File: src/rtl/load_store_unit.sv
// Load/store unit: one outstanding request, alignment check, byte-lane steering,
// load sign/zero extension and an ACCESS-phase timeout.
module load_store_unit #(
   parameter int XLEN    = 32,
   parameter int ADDR_W  = 32,
   parameter int TIMEOUT = 16
) (
   input  logic                clk,
   input  logic                rst,
   input  logic                req_valid,
   output logic                req_ready,
   input  logic                req_we,
   input  logic [1:0]          req_size,
   input  logic                req_unsigned,
   input  logic [ADDR_W-1:0]   req_addr,
   input  logic [XLEN-1:0]     req_wdata,
   input  logic [4:0]          req_rd,
   output logic                resp_valid,
   output logic [XLEN-1:0]     resp_rdata,
   output logic [4:0]          resp_rd,
   output logic                resp_err,
   output logic                mem_read,
   output logic [XLEN/8-1:0]   mem_write,
   output logic [ADDR_W-1:0]   mem_addr,
   output logic [XLEN-1:0]     mem_wdata,
   input  logic [XLEN-1:0]     mem_rdata,
   input  logic                mem_ack
);

   // state  | meaning
   // IDLE   | ready for a request
   // ACCESS | memory request on the bus, waiting for mem_ack or timeout
   // RESP   | one-cycle response pulse

   localparam int NB    = XLEN / 8;
   localparam int OFF_W = $clog2(NB);
   localparam int IDX_W = $clog2(XLEN);
   localparam int CNT_W = (TIMEOUT > 1) ? $clog2(TIMEOUT) : 1;
   localparam logic [7:0] XLEN_B = 8'(XLEN);

   typedef enum logic [1:0] {
      S_IDLE,
      S_ACCESS,
      S_RESP
   } state_t;

   state_t              state_q, state_d;
   logic                we_q, we_d;
   logic [1:0]          size_q, size_d;
   logic                uns_q, uns_d;
   logic [ADDR_W-1:0]   addr_q, addr_d;
   logic [XLEN-1:0]     wdata_q, wdata_d;
   logic [4:0]          rd_q, rd_d;
   logic                err_q, err_d;
   logic [XLEN-1:0]     rdata_q, rdata_d;
   logic [CNT_W-1:0]    cnt_q, cnt_d;

   logic                req_aligned;
   logic                req_legal;
   logic [OFF_W-1:0]    off;
   logic [XLEN-1:0]     rd_shifted;
   logic [7:0]          ld_bits;
   logic [XLEN-1:0]     ld_mask;
   logic                ld_sign;
   logic [XLEN-1:0]     ld_value;
   logic [NB-1:0]       size_mask;
   logic [NB-1:0]       st_strobe;
   logic [XLEN-1:0]     st_wdata;
   logic [ADDR_W-1:0]   addr_aligned;

   always_comb begin
      req_aligned = 1'b1;
      case (req_size)
         2'd1:    req_aligned = ~req_addr[0];
         2'd2:    req_aligned = ~|req_addr[1:0];
         2'd3:    req_aligned = ~|req_addr[2:0];
         default: req_aligned = 1'b1;
      endcase
      req_legal = req_aligned && !(req_size == 2'd3 && XLEN == 32);
   end

   // Lane steering is computed from the registered request so mem_* stay stable
   always_comb begin
      off          = addr_q[OFF_W-1:0];
      addr_aligned = {addr_q[ADDR_W-1:OFF_W], {OFF_W{1'b0}}};
      rd_shifted   = mem_rdata >> {off, 3'b000};
      ld_bits      = 8'd8 << size_q;
      if (ld_bits > XLEN_B) ld_bits = XLEN_B;
      ld_mask      = ~({XLEN{1'b1}} << ld_bits);
      ld_sign      = rd_shifted[IDX_W'(ld_bits - 8'd1)] & ~uns_q;
      ld_value     = (rd_shifted & ld_mask) | ({XLEN{ld_sign}} & ~ld_mask);
      case (size_q)
         2'd0:    size_mask = NB'(1);
         2'd1:    size_mask = NB'(3);
         2'd2:    size_mask = NB'(15);
         default: size_mask = {NB{1'b1}};
      endcase
      st_strobe    = size_mask << off;
      st_wdata     = wdata_q << {off, 3'b000};
   end

   always_ff @(posedge clk or posedge rst) begin
      if (rst) begin
         state_q <= S_IDLE;
         we_q    <= 1'b0;
         size_q  <= 2'd0;
         uns_q   <= 1'b0;
         addr_q  <= '0;
         wdata_q <= '0;
         rd_q    <= '0;
         err_q   <= 1'b0;
         rdata_q <= '0;
         cnt_q   <= '0;
      end else begin
         state_q <= state_d;
         we_q    <= we_d;
         size_q  <= size_d;
         uns_q   <= uns_d;
         addr_q  <= addr_d;
         wdata_q <= wdata_d;
         rd_q    <= rd_d;
         err_q   <= err_d;
         rdata_q <= rdata_d;
         cnt_q   <= cnt_d;
      end
   end

   always_comb begin
      state_d    = state_q;
      we_d       = we_q;
      size_d     = size_q;
      uns_d      = uns_q;
      addr_d     = addr_q;
      wdata_d    = wdata_q;
      rd_d       = rd_q;
      err_d      = err_q;
      rdata_d    = rdata_q;
      cnt_d      = cnt_q;
      req_ready  = 1'b0;
      mem_read   = 1'b0;
      mem_write  = '0;
      mem_addr   = '0;
      mem_wdata  = '0;
      resp_valid = 1'b0;
      resp_rdata = '0;
      resp_rd    = '0;
      resp_err   = 1'b0;
      case (state_q)
         S_IDLE: begin
            req_ready = 1'b1;
            if (req_valid) begin
               we_d    = req_we;
               size_d  = req_size;
               uns_d   = req_unsigned;
               addr_d  = req_addr;
               wdata_d = req_wdata;
               rd_d    = req_rd;
               rdata_d = '0;
               cnt_d   = CNT_W'(TIMEOUT - 1);
               err_d   = ~req_legal;
               state_d = req_legal ? S_ACCESS : S_RESP;
            end
         end
         S_ACCESS: begin
            mem_read  = ~we_q;
            mem_write = we_q ? st_strobe : '0;
            mem_addr  = addr_aligned;
            mem_wdata = we_q ? st_wdata : '0;
            // ack wins even in the terminal count cycle
            if (mem_ack) begin
               err_d   = 1'b0;
               rdata_d = we_q ? '0 : ld_value;
               state_d = S_RESP;
            end else if (cnt_q == '0) begin
               err_d   = 1'b1;
               rdata_d = '0;
               state_d = S_RESP;
            end else begin
               cnt_d = cnt_q - 1'b1;
            end
         end
         S_RESP: begin
            resp_valid = 1'b1;
            resp_rdata = rdata_q;
            resp_rd    = we_q ? 5'd0 : rd_q;
            resp_err   = err_q;
            state_d    = S_IDLE;
         end
         default: state_d = S_IDLE;
      endcase
   end

endmodule

File: config.mk
export PLATFORM = ihp-sg13g2
export DESIGN_NAME = load_store_unit
export DESIGN_NICKNAME = d
export VERILOG_FILES = /design/src/rtl/load_store_unit.sv
export SDC_FILE = /design/constraint.sdc
export NUM_CORES = 1
export LEC_CHECK = 0
export BUFFER_PORTS_ARGS = -buffer_cell sg13g2_buf_2
export CAP_MARGIN = 10
export CORE_MARGIN = 20
export CORE_UTILIZATION = 47
export CTS_CLUSTER_SIZE = 8
export DETAILED_ROUTE_END_ITERATION = 10
export PLACE_DENSITY_LB_ADDON = 0.3
export SETUP_SLACK_MARGIN = 0.5
export SYNTH_ARGS = -nofsm -noshare
export SYNTH_HDL_FRONTEND = slang
export SYNTH_SLANG_ARGS = --single-unit
File: constraint.sdc
create_clock -name clk -period 2.55 [get_ports clk]
set_input_delay 0.3825 -clock clk [delete_from_list [all_inputs] [get_ports clk]]
set_output_delay 0.3825 -clock clk [all_outputs]
set_load 0.02 [all_outputs]
Yosys cells after proc, flatten, opt, wreduce, memory -nomap -nowiden
Cells that the tools add are included.
- multiplexer cells: 35
- bitwise gates (word level): 10
- shift-type cells: 5
- equal/unequal tests: 10
- reduce and logical (&&, ||, !) cells: 14
- $lt $le $gt $ge: 2
- add/sub/neg operators: 2
- operator list (cell ; number):
    2-to-1 mux 32 bit ; 8
    bitwise AND 32 bit ; 2
    NOT 32 bit ; 2
    case mux 32 bit (2 select lines) ; 1
    OR 32 bit ; 1
    left shift 32 x 5 -> 32 bit ; 1
    left shift 32 x 8 -> 32 bit (first input constant) ; 1
    right shift 32 x 5 -> 32 bit ; 1
    2-to-1 mux 4 bit ; 5
    case mux 4 bit (2 select lines) ; 2
    2-to-1 mux 5 bit ; 2
    > comparator 8 x 6 -> 1 bit (second input constant) ; 1
    2-to-1 mux 1 bit ; 8
    2-to-1 mux 2 bit ; 4
    2-to-1 mux 8 bit ; 1
    left shift 4 x 2 -> 8 bit (first input constant) ; 1
    equality test 2 x 1 -> 1 bit (second input constant) ; 3
    equality test 2 bit (second input constant) ; 3
    < comparator 5 x 6 -> 1 bit (second input constant) ; 1
    != test 2 bit (second input constant) ; 3
    binary-select mux 1 bit (select 5 bit) ; 1
    subtractor 5 x 1 -> 5 bit (second input constant) ; 1
    zero test 2 bit ; 2
    zero test 4 bit ; 1
    16 further kinds ; 22
- output and inout bits: 109
- register bits: 112
- logic and storage cells: 88
- input bits: 109

Logic depth before layout (Yosys ltp)
Gate-level depths: netlist (run 1).
- depth after elaboration: 12
- mapped depth: 9
- mapped depth without buffers: 5

Worst setup path after synthesis (run 1)
No wires, ideal clock.
- kind: reg-to-output
- start point: reg state_q[0]
- end point: out mem_wdata[0]
- path buffers: 4
- slack: 1.069 ns
- data arrival time: 1.098 ns
- cell stages (with the launch flop): 10
- data required time: 2.168 ns
- path through: dfrbpq_1 buf_8 nor2b_2 buf_8 nand2_2 buf_4 or2_1 buf_4 nor2_2 and2_1
- cells in the longest elaborated chain, start to end: 2
- ends and longest elaborated chain (what ; RTL line ; text):
    start: declaration ; 47 ; state_t state_q, state_d;
    start signal: assignment ; 115 ; state_q <= state_d;
    equality test 2 x 1 -> 1 bit ; 148 ; case (state_q)
    2-to-1 mux 32 bit ; 148 ;
    end: declaration ; 25 ; output logic [XLEN-1:0] mem_wdata,
No other way between the ends.

Worst setup path in the final report (run 1)
- start point: reg state_q[0]
- end point: out mem_addr[23]
- cells in the longest elaborated chain, start to end: 2
- ends and longest elaborated chain (what ; RTL line ; text):
    equality test 2 x 1 -> 1 bit ; 148 ;
    2-to-1 mux 32 bit ; 148 ;
    end: declaration ; 24 ; output logic [ADDR_W-1:0] mem_addr,
No other way between the ends.

==> impl_metrics.tcl, run 1 <==
set metrics [dict create \
    cp.required_ns 2.17 \
    grt_max_degree 17 \
    drv_fanout 1 \
    n_tap_cell 0 \
    setup_violations 0 \
    fin_crit_sh_pct 72.9 \
    synth_area_mm2 0.0109 \
    hold_path_class "input pin to flop" \
    most-common-layout-cells "buf_2 (221), dfrbpq_1 (112), mux2_1 (100), and2_1 (93), buf_1 (72)" \
    syn_inst 602 \
    drv_cap 0 \
    crit_chain "nor2b_2, buf_2, buf_1, buf_2, buf_2, and2_1, buf_2" \
    synth_comb_area_leader "simple AND/OR/NAND/NOR gates" \
    synth_warnings 1 \
    muxShareOfSynthArea_pct 16.6 \
    insertion_delay_ns 0.30 \
    crit_fanout 8 \
    root_buffer "buf_8" \
    dp_hpwl_um 21600 \
    remaining_drc_errors 0 \
    die-area_mm2 0.0370 \
    ant_nets 0 \
    hold_viol 0 \
    hold_end "addr_q[0]$_DFFE_PP0P_" \
    die_y_um 192 \
    clk_pin_slew_ns 0.03 \
    htreeDepth 4 \
    synth_cell_types 34 \
    cts_inserted_buffers 17 \
    period_needed_ns 1.86 \
    dp_cells 842 \
    nNetsFinal 975 \
    power.leakage_uw 0.649 \
    finClkSkew_ns 0.00831 \
    finalMaxSlewViolations 0 \
    startpoint_type "flop" \
    fin_tns_setup_ns 0 \
    track_usage_pct 9.27 \
    nFillCells 1157 \
    rr_worst_depth 9 \
    critPathSlowestCell "dfrbpq_1" \
    avgSynthCellArea_um2 18.1 \
    crit_arrival_ns 1.48 \
    regArea_mm2 0.00549 \
    numPortBuffers 215 \
    core_mm2 0.0224 \
    maxSlewHeadroom_pct 83.3 \
    start_util_pct 48.6 \
    ff2ff_setup_slack_ns 0.91 \
    placed_cell_area_mm2 0.0128 \
    fmax_ghz 0.538 \
    worstMarginPinSlew_ns 0.420 \
    drt-vias-per-instance 5.90 \
    areaGrowthSynthToFinish_pct 25.0 \
    cp-end-kind "primary output" \
    violations "max-fanout violations" \
    synth-simple-area-share_pct 19.5 \
    drt_iter0_drc 357 \
    yosys_most_used_dff "dfrbpq_1" \
    cts_max_path_buffers 2 \
    hold_start "req_addr[0]" \
    wl_metal4_um 342 \
    grt_setup_unrepaired "no" \
    fp.dieW_um 192 \
    fin_cells 864 \
    wl_um 26000 \
    rows 39 \
    clock_sinks 112 \
    grt_overflow 0 \
    cpMostUsedCell "buf_2" \
    multi_input_area_mm2 0.00477 \
    whs_path_depth 3 \
    vias 5095 \
    grt_pass1_wl_um 38600 \
    run_status "complete, but fails checks" \
    reg2reg_to "rdata_q[0]$_DFFE_PP0P_" \
    diodes 0 \
    wl_metal2_um 13300 \
    gp_congestion 0.590 \
    grt_pass1_vias 5422 \
    drtPass1Iterations 4 \
    wl_metal3_um 12400 \
    ir_drop_v 0.00655 \
    final_common_cell "buf_2" \
    critical_path_class "flop to primary output" \
    antenna_found_initial 0 \
    cts_tree "done" \
    synth_seq_area_share_pct 50.3 \
    r2r-start "addr_q[0]$_DFFE_PP0P_" \
    fin_area_mm2 0.0136 \
    synth_compound_gate_area_share_pct 7.58 \
    slowest_delay_ns 0.25 \
    drive_gt1_share_pct 29.9 \
    yosys.area_share.xor_xnor_pct 0 \
    powerDensity_mw_per_mm2 458 \
    avgRoutedWirePerCell_um 30.1 \
    ios 218 \
    ys_seq_elements 112 \
]
## area by class of cell
cell class	instances	area share, %
Clock buffer	17	5.50
Inverter	14	0.586
Multi-Input combinational cell	426	35.0
Sequential cell	112	40.3
Tie cell	2	0.106
Timing Repair Buffer	293	18.5
## metal layers
| layer | up-vias | track usage, % | share of wire, % |
|---|---|---|---|
| Metal1 | 2649 | - | - |
| Metal2 | 2361 | 21.8 | 51 |
| Metal5 | - | 0 | 0.077 |
| Metal4 | 2 | 0.0486 | 1.3 |
| Metal3 | 83 | 15.9 | 48 |
## worst max path at each step
stage                            end              startpoint  cells past startpoint  slack (ns)
4_1_cts                 mem_addr[21]  state_q[0]$_DFFE_PP0P_                      7        0.53
3_5_place_dp            mem_addr[21]  state_q[0]$_DFFE_PP0P_                      7        0.79
6_report                mem_addr[23]  state_q[0]$_DFFE_PP0P_                      7        0.69
3_3_place_gp            mem_addr[28]  state_q[0]$_DFFE_PP0P_                      7        0.89
5_1_grt                 mem_addr[28]  state_q[0]$_DFFE_PP0P_                      7        0.52
2_1_floorplan  addr_q[0]$_DFFE_PP0P_                     rst                      1        0.98
## where the power goes
group | switching (µW) | internal [µW]
sequential | 233 | 3040
clock | 484 | 939
combinational | 782 | 770
## cell usage after synthesis (11+ instances only)
library cell	instances	area share (%)
a22oi_1	31	3.1
nand3_1	12	1.0
nand2_1	44	2.9
nor2_1	44	2.9
buf_1	25	1.7
o21ai_1	21	1.7
and2_1	93	7.7
inv_1	13	0.65
nor3_1	13	1.1
a21oi_1	27	2.2
buf_2	11	0.92
dfrbpq_1	112	50
mux2_1	100	17
## cells by family after synthesis
family | count (synthesis)
and+or+nand+nor | 243
DFF | 112
muxes | 100
buffers and inverters | 63
AOI/OAI and AO/OA | 83
other | 1
## worst max-delay path, delay by kind of cell, from the launching register on
family	cells	cell delay [ns]
flip-flops	1	0.25
buffers and inverters	5	0.64
AND/OR/NAND/NOR	2	0.29
## repair_timing
item / CTS / global route
hold buffers: 0 / 0
setup buffers: 2 / 3
hold endpoints to repair: 0 / 0
resized for setup: 0 / 5
endpoints found under the setup margin: 13 / 14
pin swaps: 0 / 1
## registers in the layout, indices dropped and copies added (netlist names)
| name | count |
|---|---|
| uns_q | 1 |
| addr_q | 32 |
| rd_q | 5 |
| wdata_q | 32 |
| rdata_q | 32 |
| cnt_q | 4 |
| err_q | 1 |
| state_q | 2 |
| we_q | 1 |
| size_q | 2 |
## metrics by stage
stage	total power (µW)	setup slack, ns	utilization (%)	hold WS [ns]
finish	6250	0.691	60.8	0.256
global route	6510	0.515	60.8	0.232
CTS	6260	0.533	60.6	0.244
detailed placement	4830	0.795	57.2	0.305
global placement	4780	0.889	57.2	0.299
floorplan	4400	0.978	-	0.278
Note: power is estimated with default switching activity, not from simulation.
==> run 2: changes to the inputs <==
clock period = 1.7 ns   (was 2.55 ns; I/O delays follow)
==> run 2 against run 1 <==
- sequential share of layout area decreased by 5.3 points
- largest cell class unchanged
- highest routed layer is now Metal4
- critical endpoint is now rdata_q[29]$_DFFE_PP0P_
- critical path depth grew 5
- clock power rose by 51%
- the run still ends with max-fanout violations unresolved
- non-clock buffer count rose by 50
- setup slack worse by 0.53 ns
- power up 63%
- clock skew rose by 0.0043 ns
==> impl_metrics.tcl, run 2 (synthesis results as in run 1) <==
set metrics [dict create \
    run_status "complete, but fails checks" \
    violations "max-fanout violations" \
    drv_cap 0 \
    netSwitchingFraction_pct 24.3 \
    final_common_cell "buf_2" \
    startpoint_type "flop" \
    clock_sinks 112 \
    power.leakage_uw 0.585 \
    antenna_found_initial 0 \
    grt_overflow 0 \
    placed_cell_area_mm2 0.0130 \
    root_buffer "buf_8" \
    maxSlewHeadroom_pct 89.7 \
    areaGrowthSynthToFinish_pct 44.0 \
    finalMaxSlewViolations 0 \
    combPwrFrac_pct 30.6 \
    drt-vias-per-instance 5.97 \
    period_needed_ns 1.54 \
    grt_pass1_vias 5657 \
    gp_congestion 0.603 \
    die-area_mm2 0.0370 \
    grt_setup_unrepaired "yes" \
    cp.required_ns 1.87 \
    drtPass1Iterations 4 \
    place_ws_ns 0.236 \
    dp_hpwl_um 21900 \
    p_seq_share_pct 48.4 \
    nNetsFinal 1025 \
    wl_um 28400 \
    most-common-layout-cells "buf_2 (191), dfrbpq_1 (107), mux2_1 (100), and2_1 (77), buf_8 (69)" \
    finClkSkew_ns 0.0127 \
    power.share.clock_pct 21.0 \
    avgRoutedWirePerCell_um 31.1 \
    grt_pass1_wl_um 41000 \
    drive_gt1_share_pct 40.9 \
    insertion_delay_ns 0.30 \
    fin_area_mm2 0.0157 \
    hold_viol 0 \
    crit_chain "nor2b_2, buf_1, buf_2, buf_8, buf_16, buf_8, buf_1, nand3b_1, buf_1, or4_1, buf_8, nand3_1" \
    crit_arrival_ns 1.71 \
    grt_max_degree 17 \
    switching_power_uw 2480 \
    rr_worst_depth 12 \
    cts_inserted_buffers 17 \
    cts_hold_buf 0 \
    fin_crit_sh_pct 90.6 \
    core_mm2 0.0224 \
    track_usage_pct 9.89 \
    whs_path_depth 3 \
    cts_max_path_buffers 2 \
    critical_path_class "flop to flop" \
    clk_pin_slew_ns 0.03 \
    start_util_pct 48.6 \
    ios 218 \
    n_tap_cell 0 \
    critPathSlowestCell "or4_1" \
    remaining_drc_errors 0 \
    reg_top3 "addr_q (32), rdata_q (32), wdata_q (32)" \
    rows 39 \
    setup_slack_ns 0.160 \
    drt_iter0_drc 300 \
    cp-end-kind "flop" \
    vias 5456 \
    drv_fanout 1 \
    fp.dieW_um 192 \
    p_int_uw 7700 \
    setup_violations 0 \
    cts_tree "done" \
    slowest_delay_ns 0.25 \
    numPortBuffers 215 \
    htreeDepth 4 \
    diodes 0 \
    p_total_uw 10200 \
    fmax_ghz 0.649 \
    fin_tns_setup_ns 0 \
    fin_util_pct 70.0 \
    ant_nets 0 \
    worstMarginPinSlew_ns 0.259 \
    powerDensity_mw_per_mm2 648 \
    hold_path_class "input pin to flop" \
    ir_drop_v 0.0100 \
    die_y_um 192 \
    crit_fanout 8 \
]
[run 2: changes by cell type in the layout (fill, tap and decap cells not counted), sizes merged]
cell,before,now
buf,310,360
[run 2: area by class of cell]
| cell class | instances | area (µm²) |
|---|---|---|
| Fill cell | 1008 | 6730 |
| Sequential cell | 112 | 5500 |
| Multi-Input combinational cell | 426 | 4990 |
| Timing Repair Buffer | 343 | 4370 |
| Clock buffer | 17 | 749 |
| Inverter | 14 | 85.3 |
| Tie cell | 2 | 14.5 |
[run 2: timing repair]
item	in CTS	in global routing
setup buffers	29	14
endpoints found under the setup margin	168	179
pin swaps	20	19
gates resized for setup	146	59
[run 2: layer usage]
layer	share of wire [%]	vias to the layer above	track usage [%]	routed length (µm)
Metal5	0	-	0	0
Metal4	3.4	0	0.122	975
Metal3	44	155	15.7	12500
Metal2	53	2544	24.7	14900
Metal1	-	2757	-	-
[run 2: power by group through the flow]
stage / combinational [µW] / clock [µW] / sequential [µW]
after floorplan: 1810 / 0 / 4790
after global placement: 2290 / 0 / 4920
after detailed placement: 2340 / 0 / 4940
after CTS: 2870 / 2170 / 4920
after global routing: 3310 / 2260 / 4990
final: 3110 / 2140 / 4930
[run 2: stage by stage]
stage | cells | hold slack, ns
after floorplan | 603 | 0.278
after global placement | 854 | 0.299
after detailed placement | 854 | 0.299
after CTS | 900 | 0.120
after global routing | 914 | 0.102
final | 914 | 0.141
[run 2: final timing paths]
kind                                              start                 endpoint  slack [ns]
worst max register to register   state_q[0]$_DFFE_PP0P_  rdata_q[29]$_DFFE_PP0P_        0.16
worst min-delay path                        req_size[1]    size_q[1]$_DFFE_PP0P_        0.14
max in group asynchronous                           rst   wdata_q[9]$_DFFE_PP0P_        0.97
worst max-delay path             state_q[0]$_DFFE_PP0P_  rdata_q[29]$_DFFE_PP0P_        0.16
worst min register to register  rdata_q[26]$_DFFE_PP0P_  rdata_q[26]$_DFFE_PP0P_        0.31
min in group asynchronous                           rst  wdata_q[23]$_DFFE_PP0P_        0.20
[run 2: critical path, delay by kind of cell (launching register included)]
| kind | cells | cell delay [ns] |
|---|---|---|
| buffers and inverters | 8 | 0.70 |
| flip-flops | 1 | 0.19 |
| AND/OR/NAND/NOR | 4 | 0.52 |
==> run 3: changes to the inputs <==
--- a/constraint.sdc
+++ b/constraint.sdc
@@ -3,2 +3,2 @@
 set_output_delay 0.255 -clock clk [all_outputs]
-set_load 0.02 [all_outputs]
+set_load 0.01 [all_outputs]
==> run 3 against run 2 <==
- the flow still finishes with violations (max-fanout violations)
- critical path depth down 5
- routed wire length shrank 2.9%
- design area decreased by 3.2%
- hold slack lost 0.010 ns
- sequential power is essentially flat
- power shrank 1.3%
- utilization fell by 2.2 points
- via count shrank 0.77%
- sequential share of layout area grew 1.1 points
- setup slack gained 0.021 ns
- final cell count grew 0.66%
- highest routed layer is now Metal5
==> impl_metrics.tcl, run 3 (synthesis results as in run 1) <==
set metrics [dict create \
    critPathSlowestCell "dfrbpq_2" \
    drtPass1Iterations 4 \
    crit_fanout 7 \
    avgRoutedWirePerCell_um 30.0 \
    vias 5414 \
    wl_metal3_um 12600 \
    place_ws_ns 0.0963 \
    crit_arrival_ns 1.26 \
    finClkSkew_ns 0.00324 \
    drt-vias-per-instance 5.88 \
    powerDensity_mw_per_mm2 661 \
    cp.required_ns 1.44 \
    drv_cap 0 \
    cp-end-kind "primary output" \
    cts_hold_buf 0 \
    grt_overflow 0 \
    cpMostUsedCell "buf_8" \
    period_needed_ns 1.52 \
    wl_metal2_um 14200 \
    ir_drop_v 0.00595 \
    ant_nets 0 \
    power.leakage_uw 0.598 \
    grt_max_degree 17 \
    worstMarginPinSlew_ns 0.239 \
    die-area_mm2 0.0370 \
    core_mm2 0.0224 \
    final_common_cell "buf_2" \
    areaGrowthSynthToFinish_pct 39.3 \
    cts_tree "done" \
    cts_inserted_buffers 17 \
    fmax_ghz 0.658 \
    clock_sinks 112 \
    startpoint_type "flop" \
    clk_pin_slew_ns 0.03 \
    most-common-layout-cells "buf_2 (238), dfrbpq_1 (108), mux2_1 (100), and2_1 (88), buf_1 (54)" \
    wl_metal4_um 786 \
    fp.dieW_um 192 \
    htreeDepth 4 \
    nNetsFinal 1031 \
    numPortBuffers 215 \
    ios 218 \
    violations "max-fanout violations" \
    drv_fanout 1 \
    hold_path_class "input pin to flop" \
    die_y_um 192 \
    run_status "complete, but fails checks" \
    antenna_found_initial 0 \
    grt_setup_unrepaired "yes" \
    n_tap_cell 0 \
    reg_top3 "addr_q (32), rdata_q (32), wdata_q (32)" \
    start_util_pct 48.6 \
    track_usage_pct 9.71 \
    setup_violations 0 \
    grt_pass1_vias 5714 \
    diodes 0 \
    grt_pass1_wl_um 40400 \
    fin_tns_setup_ns 0 \
    gp_congestion 0.594 \
    drt_iter0_drc 301 \
    hold_viol 0 \
    drive_gt1_share_pct 40.9 \
    root_buffer "buf_8" \
    cts_max_path_buffers 2 \
    crit_chain "nor2b_2, nand2_2, buf_1, buf_8, buf_8, a221oi_1, buf_2" \
    setup_slack_ns 0.181 \
    slowest_delay_ns 0.19 \
    critical_path_class "flop to primary output" \
    rows 39 \
    insertion_delay_ns 0.29 \
    whs_ns 0.131 \
    remaining_drc_errors 0 \
    fin_crit_sh_pct 89.3 \
    finalMaxSlewViolations 0 \
    wl_um 27600 \
    maxSlewHeadroom_pct 90.5 \
    nFillCells 1036 \
    dp_hpwl_um 21700 \
]
-- run 3: cell types whose count changed in the layout (fill, tap and decap cells not counted), moves of 7 or more --
cell	delta
and2_1	+11
and2_2	-11
buf_1	-14
buf_2	+47
buf_4	+7
buf_8	-30
nand2_1	+12
nand2_2	-12
-- run 3: path summary, 6_finish.rpt --
| kind | start | endpoint | slack (ns) | cells after the start |
|---|---|---|---|---|
| max reg2reg | addr_q[0]$_DFFE_PP0P_ | rdata_q[30]$_DFFE_PP0P_ | 0.38 | 9 |
| max | state_q[0]$_DFFE_PP0P_ | mem_write[2] | 0.18 | 7 |
| min in group asynchronous | rst | addr_q[11]$_DFFE_PP0P_ | 0.35 | 3 |
| max in group asynchronous | rst | rdata_q[5]$_DFFE_PP0P_ | 0.95 | 4 |
| min | req_addr[0] | addr_q[0]$_DFFE_PP0P_ | 0.13 | 3 |
| min reg2reg | rdata_q[24]$_DFFE_PP0P_ | rdata_q[24]$_DFFE_PP0P_ | 0.31 | 2 |
-- run 3: metrics by stage --
step	instances	utilization (%)	power (µW)	cell area [µm²]
2_1_floorplan	603	-	6500	10900
3_3_place_gp	852	57.6	7100	12900
3_5_place_dp	852	57.6	7190	12900
4_1_cts	901	65.3	9790	14600
5_1_grt	920	67.8	10500	15200
6_report	920	67.8	10000	15200
-- run 3: timing repair --
item | 4_1_cts | 5_1_grt
endpoints found under the setup margin | 165 | 202
gates resized for setup | 122 | 65
hold endpoints to repair | 0 | 0
pin swaps | 20 | 18
setup buffers | 32 | 19
-- run 3: metal layers --
metal,part of all wire [%],GRT usage (%),vias to the layer above
Metal5,0.036,0,-
Metal4,2.9,0.170,2
Metal3,46,16.1,144
Metal2,51,23.3,2497
Metal1,-,-,2771
-- run 3: layout make-up --
cell class	instances	area, µm²	area share, %
Sequential cell	112	5490	36.2
Multi-Input combinational cell	426	4950	32.5
Timing Repair Buffer	349	3910	25.7
Clock buffer	17	749	4.93
Inverter	14	85.3	0.561
Tie cell	2	14.5	0.0955
-- run 3: worst max-delay path: cells and delay by family, from the launching register on --
kind,cells,cell delay (ns)
buf+inv,4,0.41
compound gates,1,0.14
flops,1,0.19
simple gates,2,0.22
-- run 3: power by group --
part | internal, µW | switching [µW]
clock | 1410 | 721
combinational | 1720 | 1300
sequential | 4560 | 339
total | 7690 | 2360
